[src/rtl/alu_result_log.sv]
// alu_result_log: circular history of ALU results {C,Flags} with browse
// controls and a registered display mux (live value or selected entry).
// Optional feature macro: ALU_LOG_CLEAR_EN adds a synchronous 'clear' input.
module alu_result_log #(
    parameter int DEPTH = 8,
    parameter int DW    = 16,
    parameter int FW    = 5
) (
    input  logic                       CLOCK_50,
    input  logic                       reset,
    input  logic                       capture,
    input  logic [DW-1:0]              C,
    input  logic [FW-1:0]              Flags,
    input  logic                       browse_prev,
    input  logic                       browse_next,
    input  logic                       live_sel,
`ifdef ALU_LOG_CLEAR_EN
    input  logic                       clear,
`endif
    output logic [DW-1:0]              disp_value,
    output logic [FW-1:0]              disp_flags,
    output logic [$clog2(DEPTH)-1:0]   disp_index,
    output logic [$clog2(DEPTH):0]     count,
    output logic                       hist_valid,
    output logic                       overflow
);

    localparam int AW = $clog2(DEPTH);

    logic [DW+FW-1:0] r_mem [DEPTH];
    logic [AW-1:0]    r_wr_ptr;
    logic [AW:0]      r_count;
    logic [AW-1:0]    r_view_off;
    logic             r_overflow;

    logic             w_clear;
    logic             w_full;
    logic             w_can_prev;
    logic [AW-1:0]    w_rd_addr;
    logic [DW+FW-1:0] w_rd_data;

`ifdef ALU_LOG_CLEAR_EN
    assign w_clear = clear;
`else
    assign w_clear = 1'b0;
`endif

    assign w_full     = (r_count == (AW+1)'(DEPTH));
    // Stepping older is allowed while view_off+1 still addresses a valid entry
    assign w_can_prev = (({1'b0, r_view_off} + (AW+1)'(1)) < r_count);
    // Newest entry sits just behind the write pointer; wrap is natural
    assign w_rd_addr  = r_wr_ptr - AW'(1) - r_view_off;
    assign w_rd_data  = r_mem[w_rd_addr];

    // History storage write; contents need no reset since count gates validity
    always_ff @(posedge CLOCK_50) begin
        if (capture && !w_clear) begin
            r_mem[r_wr_ptr] <= {C, Flags};
        end
    end

    // Pointer, occupancy, browse offset and sticky overflow bookkeeping
    always_ff @(posedge CLOCK_50 or posedge reset) begin
        if (reset) begin
            r_wr_ptr   <= '0;
            r_count    <= '0;
            r_view_off <= '0;
            r_overflow <= 1'b0;
        end else if (w_clear) begin
            r_wr_ptr   <= '0;
            r_count    <= '0;
            r_view_off <= '0;
            r_overflow <= 1'b0;
        end else if (capture) begin
            r_wr_ptr   <= r_wr_ptr + AW'(1);
            r_view_off <= '0;
            if (w_full) begin
                r_overflow <= 1'b1;
            end else begin
                r_count <= r_count + (AW+1)'(1);
            end
        end else if (browse_prev && !browse_next) begin
            if (w_can_prev) begin
                r_view_off <= r_view_off + AW'(1);
            end
        end else if (browse_next && !browse_prev) begin
            if (r_view_off != '0) begin
                r_view_off <= r_view_off - AW'(1);
            end
        end
    end

    // Registered display mux: live ALU output, empty history, or selected entry
    always_ff @(posedge CLOCK_50 or posedge reset) begin
        if (reset) begin
            disp_value <= '0;
            disp_flags <= '0;
            disp_index <= '0;
            hist_valid <= 1'b0;
        end else begin
            disp_index <= r_view_off;
            if (live_sel) begin
                disp_value <= C;
                disp_flags <= Flags;
                hist_valid <= 1'b0;
            end else if (r_count == '0) begin
                disp_value <= '0;
                disp_flags <= '0;
                hist_valid <= 1'b0;
            end else begin
                disp_value <= w_rd_data[DW+FW-1:FW];
                disp_flags <= w_rd_data[FW-1:0];
                hist_valid <= 1'b1;
            end
        end
    end

    assign count    = r_count;
    assign overflow = r_overflow;

endmodule

[config.mk]
export PLATFORM = ihp-sg13g2
export DESIGN_NAME = alu_result_log
export DESIGN_NICKNAME = d
export VERILOG_FILES = /design/src/rtl/alu_result_log.sv
export SDC_FILE = /design/constraint.sdc
export NUM_CORES = 1
export LEC_CHECK = 0
export BUFFER_PORTS_ARGS = -buffer_cell sg13g2_buf_2
export CAP_MARGIN = 20
export CORE_UTILIZATION = 60
export CTS_CLUSTER_DIAMETER = 100
export CTS_CLUSTER_SIZE = 8
export DETAILED_ROUTE_END_ITERATION = 10
export PLACE_DENSITY_LB_ADDON = 0.05
export SETUP_SLACK_MARGIN = 0.05
export SKIP_LAST_GASP = 1
export SYNTH_ARGS = -nofsm -noshare
export SYNTH_HDL_FRONTEND = slang
export SYNTH_SLANG_ARGS = --single-unit
[constraint.sdc]
create_clock -name CLOCK_50 -period 4 [get_ports CLOCK_50]
set_input_delay 0.4 -clock CLOCK_50 [delete_from_list [all_inputs] [get_ports CLOCK_50]]
set_output_delay 0.4 -clock CLOCK_50 [all_outputs]
set_load 0.01 [all_outputs]
Word-level counts from Yosys, hierarchy flattened
Memories as Yosys holds them, arrays and structs flattened.
Cells that the tools add are included.
{ "word_totals": {"reg_bits": 36, "ramBits": 168, "out_inout_bits": 30, "memories": 1} }
{ "classes": {"add_sub_neg": 7, "order_cmp": 1, "n_eq_ne": 2, "n_mux": 13, "n_bitwise": 1, "reduce_logical": 11} }
{ "mem_list": {"columns": ["name", "depth", "width", "rd", "rd_ports_with_merged_regs", "wr", "line", "source"], "rows": [
  ["r_mem", 8, 21, 1, 0, 1, "30", "logic [DW+FW-1:0] r_mem [DEPTH];"]
]} }
{ "ops": {"columns": ["cell", "count"], "rows": [
  ["$mux 16", 2],
  ["$mux 3", 5],
  ["$mux 5", 2],
  ["$reduce_bool 3->1", 3],
  ["$add 3x1->3 const B", 2],
  ["$sub 3x1->3 const B", 2],
  ["$add 3x1->4 const B", 1],
  ["$add 4x1->4 const B", 1],
  ["$eq 4x4->1 const B", 1],
  ["$logic_not 4->1", 1],
  ["$lt 4x4->1", 1],
  ["$mux 1", 4],
  ["$reduce_and 2->1", 2],
  ["$ne 3x3->1 const B", 1],
  ["$reduce_and 3->1", 1],
  ["$sub 3x3->3", 1],
  ["$logic_and 1x1->1", 2],
  ["$logic_not 1->1", 2],
  ["$not 1->1", 1]
]} }

Longest topological paths before layout
Gate-level depths: netlist (run 1).
{ "logic_depth": {"word_depth": 5, "ltp_mapped": 10} }

Least setup slack after synthesis (run 1)
Ideal clock, no wire load.
{ "synth_path": {"kind": "register -> register", "from": "register r_view_off[0]", "to": "register disp_value[12]", "setup_time_ns": 0.117, "arrival_ns": 1.242, "slack_ns": 2.641, "path_stages_with_launch": 11, "path_buffers": 4, "cell_sequence": "dfrbpq_1 -> buf_8 -> nand2b_2 -> a21oi_2 -> xnor2_1 -> buf_4 -> buf_16 -> buf_8 -> mux2_1 -> a221oi_1 -> a21o_1"} }
{ "synth_between": {"elab_chain_cells": 4} }
{ "synth_rtl": {"columns": ["element", "line", "source"], "rows": [
  ["start: declaration", "33", "logic [AW-1:0] r_view_off;"],
  ["start signal: assignment", "84", "r_view_off <= r_view_off + AW'(1);"],
  ["start signal: assignment", "88", "r_view_off <= r_view_off - AW'(1);"],
  ["$sub 3x3->3", "52", "assign w_rd_addr = r_wr_ptr - AW'(1) - r_view_off;"],
  ["$mem_v2 8x21", null, null],
  ["$mux 16", "106", "end else if (r_count == '0) begin"],
  ["$mux 16", "102", "if (live_sel) begin"],
  ["end signal: assignment", "111", "disp_value <= w_rd_data[DW+FW-1:FW];"],
  ["end: declaration", "20", "output logic [DW-1:0] disp_value,"]
]} }
No other way between the ends.
A chain may end at the register's enable or synchronous reset.

Worst setup path in the final report (run 1)
{ "layout_path": {"from": "register r_wr_ptr[1]", "to": "register disp_value[10]"} }
{ "layout_between": {"elab_chain_cells": 5} }
{ "layout_rtl": {"columns": ["element", "line", "source"], "rows": [
  ["start: declaration", "31", "logic [AW-1:0] r_wr_ptr;"],
  ["start signal: assignment", "75", "r_wr_ptr <= r_wr_ptr + AW'(1);"],
  ["$sub 3x1->3", "52", null],
  ["$sub 3x3->3", "52", null],
  ["$mem_v2 8x21", null, null],
  ["$mux 16", "106", null],
  ["$mux 16", "102", null]
]} }
No other way between the ends.

==> results of run 1 <==
-- power breakdown --
part	total (mW)	internal (mW)	switching (mW)
Sequential	4.44	4.16	0.279
Combinational	3.50	1.92	1.58
Clock	1.69	1.10	0.588
-- cell usage in the layout (no fill, tap or decap) --
| cell type | count |
|---|---|
| a21o_1 | 23 |
| a21oi_1 | 16 |
| a21oi_2 | 1 |
| a221oi_1 | 22 |
| and2_1 | 24 |
| and2_2 | 1 |
| buf_1 | 93 |
| buf_16 | 28 |
| buf_2 | 56 |
| buf_8 | 5 |
| dfrbpq_1 | 204 |
| inv_1 | 117 |
| inv_4 | 1 |
| mux2_1 | 161 |
| mux2_2 | 1 |
| mux4_1 | 7 |
| nand2_1 | 83 |
| nand2b_1 | 18 |
| nand2b_2 | 1 |
| nand3_1 | 2 |
| nand3b_1 | 1 |
| nand4_1 | 1 |
| nor2_1 | 28 |
| nor2_2 | 8 |
| nor2b_1 | 4 |
| nor3_1 | 3 |
| nor4_1 | 3 |
| o21ai_1 | 84 |
| or2_1 | 3 |
| tiehi | 168 |
| xnor2_1 | 10 |
| xor2_1 | 2 |
-- registers in the layout, indices dropped and copies added (netlist names) --
signal and count:
count 4, disp_value 16, disp_index 3, r_view_off 3, r_mem 168, r_wr_ptr 3
overflow 1, disp_flags 5, hist_valid 1
-- layer usage --
layer	share of wire	vias up
Metal2	0.53	2832
Metal1	-	3528
Metal4	0.022	0
Metal3	0.45	84
Metal5	0	-
-- worst register-to-register path, delay by kind of cell, from the launching register on --
family	cells	stage delay [ns]
xor gates and xnor gates	1	0.35
AOI/OAI and AO/OA	3	0.38
DFF	1	0.18
buffers and inverters	4	0.97
and+or+nand+nor	1	0.11
muxes	1	0.22
-- final timing paths --
path | start | slack [ns] | end
max | r_wr_ptr[1] | 1.68 | disp_value[10]
min | C[13] | 0.26 | r_mem[3][18]
max reg2reg | r_wr_ptr[1] | 1.68 | disp_value[10]
min reg2reg | r_view_off[2] | 0.29 | disp_index[2]
max in group asynchronous | reset | 2.70 | disp_flags[2]
min in group asynchronous | reset | 0.35 | disp_value[7]
-- cell families after synthesis --
| family | after synthesis | share of synthesized area |
|---|---|---|
| other cells | 1 | 0.0004031 |
| xor+xnor | 12 | 0.009675 |
| mux | 169 | 0.1782 |
| flops | 204 | 0.5551 |
| buf+inv | 202 | 0.09010 |
| compound gates | 146 | 0.08516 |
| simple gates | 180 | 0.08133 |
-- area by class of cell --
type	count	area, µm²
clock inverters	1	10.89
fillers	1317	8582
clock buffers	33	1388
tie cells	168	1219
flip-flops and latches	204	9994
repair buffers	149	1183
multi-input cells	507	6379
inverters	117	636.9
-- metrics by stage --
stage	setup WS (ns)	hold WS (ns)	util	power (mW)	area (µm²)
6_report	1.678	0.2624	0.7080	9.635	20810
5_1_grt	1.558	0.2532	0.7080	10.11	20810
4_1_cts	1.700	0.2505	0.7080	9.675	20810
3_5_place_dp	1.706	0.2872	0.6604	7.964	19410
3_3_place_gp	1.791	0.2803	0.6604	7.886	19410
2_1_floorplan	2.641	0.1911	-	7.520	19210
==> impl_metrics.json, run 1 <==
{
  "cp_max_fo": 8,
  "slew_violations": 0,
  "arrival_ns": 2.51,
  "endpoint_kind": "register",
  "clk_path_buf_depth": 3,
  "syn_avg_cell_area_um2": 19.70,
  "die_w_um": 208.2,
  "synth_cell_types": 32,
  "antenna_found_initial": 0,
  "cts_setup_buffers": 0,
  "grt.overflow.total": 0,
  "wl_metal2_um": 16000,
  "core_um2": 29390,
  "fmax_mhz": 430.7,
  "vias_per_cell": 5.466,
  "area_growth_pct": 15.60,
  "use_metal2": 0.2298,
  "tap-cell-count": 0,
  "min_period_ns": 2.322,
  "drtPass1Iterations": 4,
  "drc": 0,
  "finalSetupTns_ns": 0,
  "crit_path_cell_trace": "buf_1 > nand2b_1 > a21oi_2 > xnor2_1 > buf_1 > buf_1 > buf_1 > mux2_1 > a221oi_1 > a21o_1",
  "critPathTopFamily": "buffers and inverters",
  "track_usage": 0.09376,
  "num_vias": 6444,
  "yosysMostFrequentCell": "dfrbpq_1",
  "p_leak_nw": 672.4,
  "seq_area_frac_synth": 0.5551,
  "synth-warning-count": 1,
  "cpPeakStageDelay_ns": 0.35,
  "cp.required_ns": 4.19,
  "hold_buffers": 0,
  "routed_wirelength_um": 30190,
  "grt_pass1_wl_um": 46720,
  "synthCells": 914,
  "place_congestion": 0.4857,
  "rsz0062_at_grt": "false",
  "clk_pin_slew_worst_paths_ns": 0.03,
  "clock-sinks": 204,
  "root_buffer": "buf_8",
  "cp.depth": 10,
  "grt_start_max_net_pins": 9,
  "hold_viol_final": 0,
  "io_buffers": 56,
  "drive_above_1_share": 0.08651,
  "crit_type": "register to register",
  "cts_buffers": 31,
  "yosysTopAreaCell": "dfrbpq_1",
  "ys_seq_elements": 204,
  "ys.flop_type": "dfrbpq_1",
  "synth.area.top_cells": "dfrbpq_1 (56%), mux2_1 (16%), o21ai_1 (4.2%), inv_1 (3.5%), nand2_1 (3.3%)",
  "fin_cells": 1179,
  "ys_top_cells_by_count": "dfrbpq_1 (204), mux2_1 (161), inv_1 (117), o21ai_1 (84), nand2_1 (83)",
  "ant_nets": 0,
  "critical_path.startpoint_type": "register",
  "crit_slowest_cell": "xnor2_1",
  "drv_fanout": 0,
  "wl_metal4_um": 661,
  "powerDensity_nw_per_um2": 463.0,
  "final_nets": 1205,
  "hold_path_depth": 3,
  "wl_per_cell_um": 25.61,
  "setup_viol": 0,
  "post-route-period-util": 0.5804,
  "start_util": 0.6125,
  "cp_num_buf_inv": 4,
  "wl_metal3_um": 13530,
  "relSlewSlack": 0.7108,
  "drv_cap": 0,
  "dp_hpwl_um": 22330,
  "diodes": 0,
  "cp_common_cell": "buf_1",
  "htreeDepth": 2,
  "die_area_um2": 43350,
  "tightest_slew_ns": 0.7250,
  "peakVddDrop_uv": 4497,
  "use_metal4": 0.001127,
  "io_pins": 57,
  "r2r_cells": 10,
  "cts_tree": "built",
  "insertion_delay_ns": 0.31,
  "first_global_vias": 6846,
  "clock_skew_ns": 0.01188,
  "synth_top_cell_area_share": 0.5551,
  "drt-initial-drc-count": 231,
  "grt_util_metal3": 0.1519,
  "placed_cells": 1145,
  "hp-class": "input pin to register",
  "die_h_um": 208.2,
  "syn_area_um2": 18000,
  "row_count": 45,
  "postCtsResizedCells": 0,
  "busiest_layer": "Metal2",
  "outcome": "complete, no violations"
}
No activity file was read; power rests on OpenSTA's default activity.
==> run 2: changes to the inputs <==
- clock period: 4 -> 2.3 ns (I/O delays scaled with it)
==> impl_metrics.json, run 2 (synthesis results as in run 1) <==
{
  "crit_path_cell_trace": "nand2b_2 > a21oi_2 > xnor2_1 > buf_1 > buf_1 > mux2_1 > a221oi_1 > a21o_1",
  "r2r-end": "disp_value[2]",
  "row_count": 45,
  "clock_skew_ns": 0.005310,
  "clk_path_buf_depth": 3,
  "endpoint_kind": "register",
  "cp-endpoint": "disp_value[2]",
  "htreeDepth": 2,
  "critPathTopFamily": "buffers and inverters",
  "critical_path.startpoint_type": "register",
  "crit_type": "register to register",
  "routed_wirelength_um": 30650,
  "core_um2": 29390,
  "hold_viol_final": 0,
  "diodes": 0,
  "multiInputGateArea_um2": 6379,
  "hp-class": "input pin to register",
  "die_h_um": 208.2,
  "grt_start_max_net_pins": 9,
  "tap-cell-count": 0,
  "place_congestion": 0.4792,
  "clk_pin_slew_worst_paths_ns": 0.03,
  "drc": 0,
  "slew_violations": 0,
  "top_register": "r_mem",
  "grt.overflow.total": 0,
  "cp_num_buf_inv": 2,
  "tightest_slew_ns": 0.4835,
  "fillers": 1312,
  "wl_per_cell_um": 25.89,
  "cts_setup_buffers": 0,
  "powerDensity_nw_per_um2": 804.7,
  "total_power_mw": 16.81,
  "area_growth_pct": 16.03,
  "start_util": 0.6125,
  "placed_cells": 1150,
  "p_leak_nw": 672.5,
  "die_area_um2": 43350,
  "min_period_ns": 1.898,
  "final_area_um2": 20890,
  "first_global_vias": 7146,
  "place_area_um2": 19490,
  "io_pins": 57,
  "cp_max_fo": 8,
  "antenna_found_initial": 0,
  "clock-sinks": 204,
  "crit_slowest_cell": "buf_1",
  "dp_hpwl_um": 22910,
  "grt_pass1_wl_um": 47660,
  "post-route-period-util": 0.8250,
  "setup_viol": 0,
  "cp_common_cell": "buf_1",
  "final_cell_mix": "dfrbpq_1 (204), tiehi (168), mux2_1 (161)",
  "outcome": "complete, no violations",
  "finalSetupTns_ns": 0,
  "peakVddDrop_uv": 6733,
  "final_nets": 1210,
  "cpPeakStageDelay_ns": 0.27,
  "wl_metal3_um": 14110,
  "r2r_cells": 8,
  "crit_start": "r_wr_ptr[0]",
  "cts_tree": "built",
  "drv_fanout": 0,
  "top_layer": "Metal4",
  "cp.depth": 8,
  "track_usage": 0.09508,
  "ant_nets": 0,
  "hold_buffers": 0,
  "largest_reg_flops": 168,
  "fmax_mhz": 527.0,
  "drtPass1Iterations": 4,
  "drv_cap": 0,
  "r2r_start": "r_wr_ptr[0]",
  "rsz0062_at_grt": "false",
  "cp.required_ns": 2.48,
  "final_common_cell": "dfrbpq_1",
  "cts_buffers": 31,
  "relSlewSlack": 0.8072,
  "r2r_setup_slack_ns": 0.40,
  "wl_metal2_um": 15880,
  "reg_top3": "r_mem x168, disp_value x16, disp_flags x5",
  "postCtsResizedCells": 0,
  "vias_per_cell": 5.543,
  "sequential_cell_area_um2": 9994,
  "root_buffer": "buf_8",
  "drt-initial-drc-count": 236,
  "arrival_ns": 2.08,
  "num_vias": 6563,
  "wl_metal4_um": 659,
  "insertion_delay_ns": 0.30,
  "fin_cells": 1184,
  "drive_above_1_share": 0.09544,
  "io_buffers": 56,
  "die_w_um": 208.2
}
==> run 2: changes by cell type in the layout (fill, tap and decap cells not counted), sizes merged <==
| cell | delta |
|---|---|
| buf | +5 |
==> run 2: layout make-up <==
| type | instances | area share |
|---|---|---|
| Multi-Input combinational cell | 507 | 0.3054 |
| Timing Repair Buffer | 154 | 0.06028 |
| Tie cell | 168 | 0.05837 |
| Inverter | 117 | 0.03049 |
| Clock inverter | 1 | 0.0005212 |
| Clock buffer | 33 | 0.06645 |
| Sequential cell | 204 | 0.4785 |
==> run 2: worst min-delay path by stage <==
stage,from,endpoint,slack [ns],cells after the start
floorplan,r_view_off[2],disp_index[2],0.19,0
global placement,r_view_off[2],disp_index[2],0.28,0
detailed placement,r_view_off[2],disp_index[2],0.29,0
CTS,C[3],r_mem[3][8],0.09,3
global route,C[3],r_mem[3][8],0.09,3
finish,C[3],r_mem[3][8],0.09,3
==> run 2: worst min-delay path, cell delays in order <==
cell     delay (ns)
buf_2          0.06
nand2_1        0.03
o21ai_1        0.04
==> run 2: through the flow <==
step / worst slack (ns) / util / hold WS [ns]
2_1_floorplan: 0.9408 / - / 0.1911
3_3_place_gp: 0.5107 / 0.6630 / 0.2839
3_5_place_dp: 0.4383 / 0.6630 / 0.2866
4_1_cts: 0.4107 / 0.7106 / 0.08527
5_1_grt: 0.2419 / 0.7106 / 0.08938
6_report: 0.4024 / 0.7106 / 0.09438
==> run 2: where the power goes <==
part / internal (mW) / switching (mW) / total, mW
Combinational: 3.42 / 2.72 / 6.14
Clock: 1.92 / 1.02 / 2.94
Sequential: 7.24 / 0.495 / 7.73
Total: 12.6 / 4.23 / 16.8
==> run 2: layer usage <==
metal | vias to the layer above | global-route usage
Metal2 | 2944 | 0.2215
Metal3 | 79 | 0.1636
Metal5 | - | 0
Metal1 | 3540 | -
Metal4 | 0 | 0.0005124
==> run 3: changes to the inputs <==
- ABC_AREA: default -> 1
- CORE_UTILIZATION: 60 -> 54
- clock period: 2.3 -> 1.6 ns (I/O delays scaled with it)
==> impl_metrics.json, run 3 <==
{
  "p_leak_nw": 784.3,
  "largest_reg_flops": 168,
  "top_register": "r_mem",
  "fillers": 1662,
  "ys.flop_type": "dfrbpq_1",
  "setup_viol": 0,
  "htreeDepth": 2,
  "ys_top_cells_by_count": "nand2_1 (354), o21ai_1 (227), dfrbpq_1 (204), inv_1 (122), nand3_1 (104)",
  "cts_tree": "built",
  "die_area_um2": 46900,
  "diodes": 0,
  "final_area_um2": 21350,
  "powerDensity_nw_per_um2": 1040,
  "die_w_um": 216.6,
  "start_util": 0.5537,
  "io_pins": 57,
  "syn_avg_cell_area_um2": 15.14,
  "cp_max_fo": 8,
  "peakVddDrop_uv": 26630,
  "use_metal2": 0.2084,
  "crit_slowest_cell": "dfrbpq_1",
  "drive_above_1_share": 0.09562,
  "place_congestion": 0.5011,
  "relSlewSlack": 0.8980,
  "dp_hpwl_um": 24800,
  "rsz0062_at_grt": "false",
  "routed_wirelength_um": 32880,
  "drv_fanout": 0,
  "yosysTopAreaCell": "dfrbpq_1",
  "tightest_slew_ns": 0.2559,
  "wl_per_cell_um": 22.14,
  "insertion_delay_ns": 0.30,
  "seq_area_frac_synth": 0.5614,
  "post-route-period-util": 0.9139,
  "clock-sinks": 204,
  "synth_cell_types": 24,
  "root_buffer": "buf_8",
  "slew_violations": 0,
  "busiest_layer": "Metal2",
  "min_period_ns": 1.462,
  "use_metal4": 0,
  "final_nets": 1511,
  "antenna_found_initial": 0,
  "ys_seq_elements": 204,
  "clk_path_buf_depth": 3,
  "synth_top_cell_area_share": 0.5614,
  "syn_area_um2": 17800,
  "first_global_vias": 8324,
  "vias_per_cell": 5.411,
  "arrival_ns": 1.64,
  "clock_skew_ns": 0.006493,
  "drt-initial-drc-count": 344,
  "fin_cells": 1485,
  "area_growth_pct": 19.92,
  "fmax_mhz": 683.9,
  "final_cell_mix": "nand2_1 (353), o21ai_1 (227), dfrbpq_1 (203)",
  "endpoint_kind": "register",
  "critical_path.startpoint_type": "register",
  "drv_cap": 0,
  "drc": 0,
  "cpPeakStageDelay_ns": 0.24,
  "reg_top3": "r_mem x168, disp_value x16, disp_flags x5",
  "grt_pass1_wl_um": 52200,
  "hp-class": "input pin to register",
  "io_buffers": 56,
  "placed_cells": 1448,
  "synth.area.top_cells": "dfrbpq_1 (56%), nand2_1 (14%), o21ai_1 (12%), nand3_1 (5.3%), inv_1 (3.7%)",
  "row_count": 47,
  "num_vias": 8035,
  "cts_buffers": 31,
  "grt_start_max_net_pins": 9,
  "yosysMostFrequentCell": "nand2_1",
  "ant_nets": 0,
  "cp.required_ns": 1.78,
  "outcome": "complete, no violations",
  "tap-cell-count": 0,
  "die_h_um": 216.6,
  "core_um2": 32150,
  "track_usage": 0.09262,
  "crit_path_cell_trace": "inv_1 > nor2_1 > nand3_1 > nand2_2 > buf_8 > buf_8 > buf_2 > nand2_1 > o21ai_1 > nand2_1 > nand3_1 > nand3_1 > nand2_1",
  "final_common_cell": "nand2_1",
  "finalSetupTns_ns": 0,
  "synth-warning-count": 1,
  "crit_type": "register to register",
  "synthCells": 1176,
  "drtPass1Iterations": 4,
  "grt_util_metal3": 0.1658,
  "place_area_um2": 19900,
  "clk_pin_slew_worst_paths_ns": 0.03,
  "hold_viol_final": 0,
  "grt.overflow.total": 0
}
==> run 3: final timing paths <==
path | start | to | slack (ns) | depth (start not counted)
min | Flags[2] | disp_flags[2] | 0.04 | 3
max | r_wr_ptr[0] | disp_value[13] | 0.14 | 13
min reg2reg | r_mem[4][4] | r_mem[4][4] | 0.29 | 2
max reg2reg | r_wr_ptr[0] | disp_value[13] | 0.14 | 13
min in group asynchronous | reset | disp_value[3] | 0.18 | 2
max in group asynchronous | reset | disp_value[6] | 0.98 | 4
==> run 3: timing repair <==
item,CTS,global route
endpoints found under the setup margin,0,20
hold buffers,0,0
setup buffers,0,3
resized for setup,0,11
==> run 3: power by group <==
| part | internal (mW) | switching (mW) |
|---|---|---|
| clock | 2.76 | 1.48 |
| combinational | 2.88 | 4.32 |
| sequential | 10.0 | 0.728 |
==> run 3: logic make-up after synthesis <==
family	Yosys count	synth area share
simple gates	518	0.2265
compound gates	242	0.1236
flops	204	0.5614
buf+inv	202	0.08073
xor+xnor	9	0.007339
other cells	1	0.0004077
==> run 3: worst max-delay path: cells and delay by family, from the launching register on <==
family,cells,cell delay [ns]
and+or+nand+nor,8,0.70
AOI/OAI and AO/OA,1,0.06
DFF,1,0.24
buffers and inverters,4,0.35
==> run 3: per-stage QoR <==
| stage | hold slack (ns) | util | setup WS (ns) | power [mW] |
|---|---|---|---|---|
| 2_1_floorplan | 0.1955 | - | 0.4403 | 15.64 |
| 3_3_place_gp | 0.2698 | 0.6190 | 0.1068 | 17.71 |
| 3_5_place_dp | 0.2750 | 0.6190 | 0.09024 | 17.85 |
| 4_1_cts | 0.01446 | 0.6625 | 0.07556 | 22.12 |
| 5_1_grt | 0.007020 | 0.6640 | 0.02913 | 23.47 |
| 6_report | 0.03767 | 0.6640 | 0.1377 | 22.21 |
==> run 3: metal layers <==
layer / wire length [µm] / share of wire / vias up
Metal5: 0 / 0 / -
Metal4: 389 / 0.012 / 0
Metal3: 16120 / 0.49 / 73
Metal2: 16380 / 0.50 / 3606
Metal1: - / - / 4356
==> run 3: area by class of cell <==
| cell class | instances | area (µm²) | area share |
|---|---|---|---|
| clock buffers | 33 | 1388 | 0.06502 |
| clock inverters | 1 | 10.89 | 0.0005100 |
| inverters | 123 | 673.1 | 0.03153 |
| multi-input cells | 769 | 6367 | 0.2983 |
| flip-flops and latches | 204 | 9996 | 0.4683 |
| tie cells | 168 | 1219 | 0.05712 |
| repair buffers | 187 | 1693 | 0.07930 |
